## src/rtl/stage_if_fetch.sv

```systemverilog
// Instruction-fetch stage: owns the PC, runs the instruction-bus
// read handshake and feeds the IF/ID latch.
//
// Ports:
//   clock, reset            - single clock, synchronous active-high reset
//   stall[5:0]              - stall vector; only stall[0] freezes IF
//   stall_request           - high while IF cannot deliver a word
//   branch_enable/_target   - taken branch/jump from ID
//   flush/flush_pc          - exception/eret redirect
//   ibus_request/_address   - instruction read request
//   ibus_ready/_read_data   - read completion and instruction word
//   if_register_pc_read_data, if_instruction - to IF/ID latch
module stage_if_fetch #(
    parameter logic [31:0] RESET_PC = 32'h0000_0000
) (
    input  logic        clock,
    input  logic        reset,
    input  logic [5:0]  stall,
    output logic        stall_request,
    input  logic        branch_enable,
    input  logic [31:0] branch_target,
    input  logic        flush,
    input  logic [31:0] flush_pc,
    output logic        ibus_request,
    output logic [31:0] ibus_address,
    input  logic        ibus_ready,
    input  logic [31:0] ibus_read_data,
    output logic [31:0] if_register_pc_read_data,
    output logic [31:0] if_instruction
);

    typedef enum logic [1:0] {
        S_FETCH   = 2'd0,
        S_HOLD    = 2'd1,
        S_DISCARD = 2'd2
    } state_t;

    state_t      state_q, state_d;
    logic [31:0] pc_q, pc_d;
    logic [31:0] hold_data_q, hold_data_d;
    logic [31:0] old_addr_q, old_addr_d;
    logic        pend_valid_q, pend_valid_d;
    logic [31:0] pend_target_q, pend_target_d;

    logic        advance;
    logic [31:0] pc_next;

    wire unused_stall = ^stall[5:1];

    // Branch from ID beats an older remembered redirect.
    always_comb begin
        if (branch_enable)
            pc_next = branch_target;
        else if (pend_valid_q)
            pc_next = pend_target_q;
        else
            pc_next = pc_q + 32'd4;
    end

    always_comb begin
        ibus_request   = 1'b0;
        ibus_address   = pc_q;
        if_instruction = 32'd0;
        stall_request  = 1'b0;
        if (!reset) begin
            unique case (state_q)
                S_FETCH: begin
                    ibus_request   = 1'b1;
                    if_instruction = ibus_ready ? ibus_read_data : 32'd0;
                    stall_request  = ~ibus_ready;
                end
                S_HOLD: begin
                    if_instruction = hold_data_q;
                end
                S_DISCARD: begin
                    ibus_request  = 1'b1;
                    ibus_address  = old_addr_q;
                    stall_request = 1'b1;
                end
                default: ;
            endcase
        end
    end

    assign if_register_pc_read_data = pc_q;

    always_comb begin
        state_d       = state_q;
        pc_d          = pc_q;
        hold_data_d   = hold_data_q;
        old_addr_d    = old_addr_q;
        pend_valid_d  = pend_valid_q;
        pend_target_d = pend_target_q;
        advance       = 1'b0;
        if (flush) begin
            pc_d         = flush_pc;
            pend_valid_d = 1'b0;
            unique case (state_q)
                S_FETCH: begin
                    // A request already on the bus must still complete.
                    if (!ibus_ready) begin
                        old_addr_d = pc_q;
                        state_d    = S_DISCARD;
                    end
                end
                S_HOLD:    state_d = S_FETCH;
                S_DISCARD: state_d = S_DISCARD;
                default:   state_d = S_FETCH;
            endcase
        end else begin
            unique case (state_q)
                S_FETCH: begin
                    if (ibus_ready) begin
                        if (!stall[0]) begin
                            advance = 1'b1;
                        end else begin
                            hold_data_d = ibus_read_data;
                            state_d     = S_HOLD;
                        end
                    end
                end
                S_HOLD: begin
                    if (!stall[0]) begin
                        advance = 1'b1;
                        state_d = S_FETCH;
                    end
                end
                S_DISCARD: begin
                    if (ibus_ready)
                        state_d = S_FETCH;
                end
                default: state_d = S_FETCH;
            endcase
            if (advance) begin
                pc_d         = pc_next;
                pend_valid_d = 1'b0;
            end else if (branch_enable) begin
                // Remember a redirect that arrived while IF could not move.
                pend_valid_d  = 1'b1;
                pend_target_d = branch_target;
            end
        end
    end

    always_ff @(posedge clock) begin
        if (reset) begin
            state_q       <= S_FETCH;
            pc_q          <= RESET_PC;
            hold_data_q   <= 32'd0;
            old_addr_q    <= 32'd0;
            pend_valid_q  <= 1'b0;
            pend_target_q <= 32'd0;
        end else begin
            state_q       <= state_d;
            pc_q          <= pc_d;
            hold_data_q   <= hold_data_d;
            old_addr_q    <= old_addr_d;
            pend_valid_q  <= pend_valid_d;
            pend_target_q <= pend_target_d;
        end
    end

endmodule

```

## config.mk

```make
export PLATFORM = asap7
export DESIGN_NAME = stage_if_fetch
export DESIGN_NICKNAME = d
export VERILOG_FILES = /design/src/rtl/stage_if_fetch.sv
export SDC_FILE = /design/constraint.sdc
export NUM_CORES = 1
export LEC_CHECK = 0
export ABC_CLOCK_PERIOD_IN_PS = 360
export BUFFER_PORTS_ARGS = -buffer_cell BUFx2_ASAP7_75t_R
export CELL_PAD_IN_SITES_DETAIL_PLACEMENT = 0
export CELL_PAD_IN_SITES_GLOBAL_PLACEMENT = 1
export CORE_ASPECT_RATIO = 1.75
export CORE_MARGIN = 1
export CORE_UTILIZATION = 43
export CORNER = TC
export CTS_BUF_LIST = BUFx8_ASAP7_75t_R
export CTS_CLUSTER_DIAMETER = 10
export DETAILED_ROUTE_END_ITERATION = 16
export HOLD_SLACK_MARGIN = 8.0
export PLACE_DENSITY_LB_ADDON = 0.1
export SYNTH_ARGS = -nofsm -noshare
export SYNTH_HDL_FRONTEND = slang
export SYNTH_SLANG_ARGS = --single-unit
```

## constraint.sdc

```tcl
# times in ps, capacitances in fF
create_clock -name clock -period 360 [get_ports clock]
set_clock_uncertainty 5 [all_clocks]
set_input_delay 54 -clock clock [delete_from_list [all_inputs] [get_ports clock]]
set_output_delay 54 -clock clock [all_outputs]
set_load 0.5 [all_outputs]
```

==> out/qor.yml, run 1 <==
setup_path:
  critPathTopFamily: "buffers and inverters"
  crit_end: "ibus_address[5]"
  endpoint_kind: "primary output"
  crit_fanout: 36
  reg2reg_slack_ps: 31
  cp.depth: 6
  r2r-start: "if_register_pc_read_data[3]"
  path_class: "flop to primary output"
  path_buf_inv: 3
  arrival_ps: 295
  cp.required_ps: 301
  crit_slowest_cell: "DFFHQNx1"
  r2r_end: "if_register_pc_read_data[19]"
  setup.worst_path.start: "state_q[1]"
  r2r_cells: 5
  critical-path-max-stage-delay_ps: 66
  crit_chain: "INVx2 -> AND3x2 -> BUFx10 -> NAND2x1 -> OA21x2 -> BUFx2"
  cp-start-kind: "flop"
synthesis:
  yosys_warnings: 1
  ys_ff_latch: 131
  syn_inst: 951
  ys_async_sr_fraction_pct: 0
  synth_flop_cell: "DFFHQNx1"
  seq_area_frac_synth_pct: 33.66
  syn_avg_cell_area_um2: 0.1193
  yosysUniqueCellTypes: 40
  syn-cell-area_um2: 113.5
  syn_nets: 1058
detailed_routing:
  drc_errors: 0
  ant_nets: 0
  via_per_inst: 7.305
  wirelength_um: 2893
  vias: 9379
  wl_per_cell_um: 2.253
  drtIter0Drc: 246
  first_pass_iters: 5
timing:
  slew_headroom_pct: 67.81
  setup_viol: 0
  hold_ws_ps: 16.99
  max_freq_mhz: 2828
  rsz0062_at_grt: "no"
  slew_violations: 0
  tightestPinTransition_ps: 103.0
  hold_viol: 0
  period_share_pct: 98.24
  finalCriticalPeriod_ps: 353.7
die:
  rows: 79
  die_area_um2: 335.4
  core_area_um2: 260.3
  start_util_pct: 43.60
  die_w_um: 14.28
  num_io_pins: 205
  die_height_um: 23.49
cells_and_area:
  antennaDiodeCount: 0
  final_common_cell: "BUFx2"
  area_growth_pct: 17.91
  final_layout_size_suffix_gt1_share_pct: 44.85
  nets: 1221
  finalNonFillerCells: 1284
  fin_util_pct: 51.41
  final_cell_mix: "201 x BUFx2, 147 x INVx1, 132 x NAND2x1"
power_and_ir_drop:
  p_int_uw: 794.8
  swShare_pct: 27.23
  combPwrFrac_pct: 21.8
  seqPwrFrac_pct: 45.8
  p_clk_share_pct: 32.4
  p_leak_uw: 0.1158
  ir_drop_mv: 2.445
  netSwitchingPower_uw: 297.5
  p_total_uw: 1092
  power.density_nw_per_um2: 8164
global_routing:
  grt_pass1_wl_um: 4465
  gr-total-overflow: 0
  grt_start_max_net_pins: 65
  grt_pass1_vias: 8529
  grt_usage_pct: 10.36
place:
  port_buffers: 199
  place_hpwl_um: 2152
  dp.cells: 1251
  place.gp.congestion: 0.5514
clock_network:
  worstSkewPairLatency_ps: 64
  cts_buffers: 17
  htreeDepth: 4
  cts.sinks: 131
  root_buffer: "BUFx8"
  ctsLongestPathBuffers: 2
  clk_pin_slew_ps: 16
  cts_tree: "done"
outcome:
  status: "complete, no violations"
hold_path:
  worstHoldPathType: "input pin to flop"
run:
  maxCapViolations: 0
per-stage QoR:
step                      setup slack, ps  TNS, ps  cell area, um2
after floorplan                     48.10        0           113.5
after global placement              32.39        0           129.4
after detailed placement            31.68        0           129.4
after CTS                          -2.453   -15.73           133.7
after global routing                3.781        0           133.8
final                               6.343        0           133.8
cell usage after synthesis, types with 2 or more instances:
cell / count / share of area (%)
AND4x1: 9 / 0.81
BUFx2: 86 / 5.5
AO31x2: 3 / 0.62
AND2x2: 37 / 2.9
AND3x1: 12 / 0.92
AO22x1: 15 / 1.7
AO32x1: 50 / 5.1
NAND2x1: 132 / 10
BUFx6f: 2 / 0.26
AO221x1: 21 / 2.7
AO21x1: 17 / 1.3
AOI21x1: 4 / 0.41
OA22x2: 2 / 0.26
OR2x2: 26 / 2.0
OA21x2: 47 / 4.2
OAI21x1: 9 / 0.92
AOI221x1: 2 / 0.36
OA31x2: 3 / 0.58
INVx1: 143 / 5.5
OA211x2: 117 / 12
NOR3x1: 4 / 0.57
OR4x1: 19 / 1.7
NOR2x1: 11 / 0.85
AND5x1: 4 / 0.41
DFFHQNx1: 131 / 34
OR3x1: 24 / 1.8
OR5x1: 8 / 0.82
cell families (layout without fill, tap and decap cells):
| family | after synthesis | after routing | synth area share (%) |
|---|---|---|---|
| AOI/OAI and AO/OA | 297 | 297 | 31.38 |
| xor gates and xnor gates | 2 | 2 | 0.2955 |
| adders and majority gates | 1 | 1 | 0.1156 |
| DFF | 131 | 131 | 33.66 |
| buffers and inverters | 232 | 407 | 11.34 |
| and+or+nand+nor | 288 | 288 | 23.20 |
metal layers:
| metal | up-vias | wire [um] | track usage (%) |
|---|---|---|---|
| M7 | - | 0 | 0 |
| M6 | 0 | 0 | 0 |
| M5 | 0 | 128 | 3.918 |
| M4 | 106 | 302 | 4.854 |
| M3 | 558 | 1373 | 20.35 |
| M2 | 5030 | 1089 | 21.75 |
| M1 | 3685 | - | - |
worst reg2reg max path: stages, from the launching register on:
cell and delay (ps):
DFFHQNx1 70, OR5x1 75, OR3x2 60, OR4x1 52, AO32x1 35, AO22x2 26
flip-flops by register name, summed over array words and instances (netlist names):
register / count
pend_valid_q: 1
old_addr_q: 32
hold_data_q: 32
pend_target_q: 32
state_q: 2
if_register_pc_read_data: 32
power by group through the flow:
stage / Combinational [uW] / Sequential [uW] / Clock, uW
after detailed placement: 238 / 513 / 0
after global routing: 252 / 502 / 375
final: 238 / 501 / 353
after global placement: 237 / 513 / 0
after CTS: 240 / 501 / 360
after floorplan: 172 / 509 / 0
worst min-delay path by stage:
| stage | cells past startpoint | startpoint | to | slack [ps] |
|---|---|---|---|---|
| final | 2 | ibus_read_data[4] | hold_data_q[4] | 17 |
| after global routing | 2 | ibus_read_data[25] | hold_data_q[25] | 12 |
| after CTS | 2 | ibus_read_data[4] | hold_data_q[4] | 14 |
| after detailed placement | 2 | reset | if_register_pc_read_data[8] | 72 |
| after global placement | 2 | reset | if_register_pc_read_data[8] | 72 |
| after floorplan | 1 | reset | if_register_pc_read_data[7] | 44 |
what timing repair did:
action                                  4_1_cts  5_1_grt
setup buffers                                 0        0
gates resized for setup                       4        8
gates cloned                                  0        0
hold buffers                                  2        0
endpoints found under the setup margin       14       61
endpoints found under the hold margin         4        0
final cells by class:
type	instances	area, um2
clock buffers	20	3.499
clock inverters	11	0.5832
fillers	1498	126.5
inverters	144	6.357
multi-input cells	588	62.43
flip-flops and latches	131	38.21
well taps	158	4.607
repair buffers	232	18.12
Power figures use the tool's default switching activity.
==> run 2, diff against run 1 <==
==> config.mk (replaced) <==
export PLATFORM = asap7
export DESIGN_NAME = stage_if_fetch
export DESIGN_NICKNAME = d
export VERILOG_FILES = /design/src/rtl/stage_if_fetch.sv
export SDC_FILE = /design/constraint.sdc
export NUM_CORES = 1
export LEC_CHECK = 0
export ABC_CLOCK_PERIOD_IN_PS = 360
export BUFFER_PORTS_ARGS = -buffer_cell BUFx2_ASAP7_75t_R
export CORE_ASPECT_RATIO = 1.75
export CORE_MARGIN = 1
export CORE_UTILIZATION = 57
export CORNER = TC
export CTS_BUF_LIST = BUFx2_ASAP7_75t_R BUFx4_ASAP7_75t_R BUFx8_ASAP7_75t_R
export CTS_CLUSTER_DIAMETER = 10
export DETAILED_ROUTE_END_ITERATION = 16
export HOLD_SLACK_MARGIN = 8.0
export PLACE_DENSITY = 0.84
export SYNTH_ARGS = -nofsm -noshare
export SYNTH_HDL_FRONTEND = slang
export SYNTH_SLANG_ARGS = --single-unit
==> run 2 against run 1 <==
  * Cell area is 4.7% higher
  * Clock-buffer cell count stayed put
  * Total power is 3.8% higher
  * Die area is 22% lower
==> out/qor.yml, run 2 (same netlist as run 1, synthesis figures left out) <==
cells_and_area:
  final_layout_size_suffix_gt1_share_pct: 49.50  # +4.7 points
  antennaDiodeCount: 0  # unchanged
  final_common_cell: "BUFx2"
  area_growth_pct: 23.42
  final_cell_mix: "263 x BUFx2, 141 x INVx1, 131 x DFFHQNx1"
  fin_area_um2: 140.1  # +4.7%
  nets: 1298  # +6.3%
  finalNonFillerCells: 1340  # +4.4%
setup_path:
  cp.required_ps: 301  # about the same
  r2r_end: "if_register_pc_read_data[19]"
  crit_end: "if_instruction[3]"
  setup.worst_path.start: "state_q[1]"
  arrival_ps: 297  # +2 ps
  path_class: "flop to primary output"
  endpoint_kind: "primary output"
  reg2reg_slack_ps: 33  # +2 ps
  crit_fanout: 34  # -5.6%
  r2r_cells: 5  # unchanged
  r2r-start: "if_register_pc_read_data[3]"
  cp-start-kind: "flop"
global_routing:
  grt_start_max_net_pins: 105  # +62%
  grt_pass1_wl_um: 4307  # -3.5%
  grt_pass1_vias: 9081  # +6.5%
  grt_usage_pct: 12.40  # +2.0 points
  gr-total-overflow: 0  # unchanged
timing:
  period_share_pct: 98.84  # +0.60 points
  setup_viol: 0  # unchanged
  hold_viol: 0  # unchanged
  finalCriticalPeriod_ps: 355.8  # +2.158 ps
  tightestPinTransition_ps: 151.3  # +48.28 ps
  slew_violations: 0  # unchanged
  rsz0062_at_grt: "yes"
  setup-tns-final_ps: 0  # unchanged
  slew_headroom_pct: 52.73  # -15 points
  max_freq_mhz: 2810  # -0.61%
detailed_routing:
  wirelength_um: 2816  # -2.7%
  vias: 10010  # +6.8%
  wl_per_cell_um: 2.101  # -6.7%
  ant_nets: 0  # unchanged
  drc_errors: 0  # unchanged
  via_per_inst: 7.473  # +2.3%
  first_pass_iters: 4  # -1
  drtIter0Drc: 288  # +17%
die:
  die_height_um: 20.67  # -12%
  num_io_pins: 205  # unchanged
  core_area_um2: 195.3  # -25%
  die_w_um: 12.67  # -11%
  die_area_um2: 261.8  # -22%
  start_util_pct: 58.11  # +15 points
  rows: 68  # -14%
run:
  maxCapViolations: 0  # unchanged
hold_path:
  worstHoldPathCells: 3  # +1
  worstHoldPathType: "input pin to flop"
clock_network:
  cts_tree: "done"
  htreeDepth: 4  # unchanged
  cts_buffers: 17  # unchanged
  clk_pin_slew_ps: 18  # +2 ps
  ctsLongestPathBuffers: 2  # unchanged
  cts.sinks: 131  # unchanged
  worstSkewPairLatency_ps: 81  # +17 ps
  root_buffer: "BUFx4"
place:
  port_buffers: 199  # unchanged
  dp.cells: 1227  # -1.9%
  place.gp.congestion: 0.5933  # +7.6%
  place_hpwl_um: 1989  # -7.6%
  dpl-instance-area_um2: 128.5  # -0.68%
power_and_ir_drop:
  ir_drop_mv: 4.321  # +77%
  p_leak_uw: 0.1238  # +6.9%
  power.density_nw_per_um2: 8097  # -0.82%
  p_total_uw: 1134  # +3.8%
outcome:
  status: "complete, no violations"
[run 2: cell count changes in the layout (fill, tap and decap cells not counted), sizes merged]
cell,change
BUF,+77
INV,+1
[run 2: area by class of cell]
| class | count | area [um2] |
|---|---|---|
| tap | 136 | 3.966 |
| inverter | 144 | 6.357 |
| fill | 1018 | 55.24 |
| clock buffer | 20 | 3.426 |
| sequential | 131 | 38.20 |
| timing repair buffer | 309 | 24.19 |
| multi-input combinational | 588 | 62.96 |
| clock inverter | 12 | 0.9769 |
[run 2: through the flow]
stage               worst slack (ps)  utilization [%]  hold slack [ps]
CTS                           -1.152            70.79            9.772
global route                  -3.446            71.72            9.558
detailed placement             35.59            65.79            73.66
floorplan                      48.10                -            43.71
global placement               41.64            65.79            73.25
finish                         4.184            71.72            12.85
[run 2: how the worst min path moves through the flow]
stage,to,start,slack (ps)
after floorplan,if_register_pc_read_data[7],reset,44
after global placement,if_register_pc_read_data[9],if_register_pc_read_data[9],73
after detailed placement,if_register_pc_read_data[9],if_register_pc_read_data[9],74
after CTS,if_register_pc_read_data[26],flush_pc[26],10
after global routing,if_register_pc_read_data[21],flush_pc[21],10
final,if_register_pc_read_data[11],flush_pc[11],13
[run 2: power breakdown]
group          internal (uW)  switching (uW)  total [uW]
logic                    143             115         258
clock network            196             180         377
registers                471            28.8         500
total                    810             324        1130
[run 2: repair_timing]
item / 4_1_cts / 5_1_grt
cloned: 0 / 5
resized for setup: 3 / 36
hold endpoints to repair: 69 / 1
setup buffers: 3 / 3
hold buffers: 69 / 1
pin swaps: 1 / 5
endpoints found under the setup margin: 64 / 64
[run 2: routing by layer]
| layer | up-vias | routed length, um | global-route usage, % | part of all wire (%) |
|---|---|---|---|---|
| M2 | 5145 | 873 | 24.95 | 31 |
| M3 | 859 | 1444 | 25.96 | 51 |
| M4 | 165 | 340 | 4.087 | 12 |
| M7 | - | 0 | 0 | 0 |
| M1 | 3841 | - | - | - |
| M6 | 0 | 1 | 0 | 0.036 |
| M5 | 4 | 157 | 5.394 | 5.6 |
[run 2: critical path, stage by stage (launching register included)]
cell and delay, ps:
DFFHQNx1 62, BUFx3 27, BUFx3 38, AO32x1 43, AND2x2 19, BUFx2 18
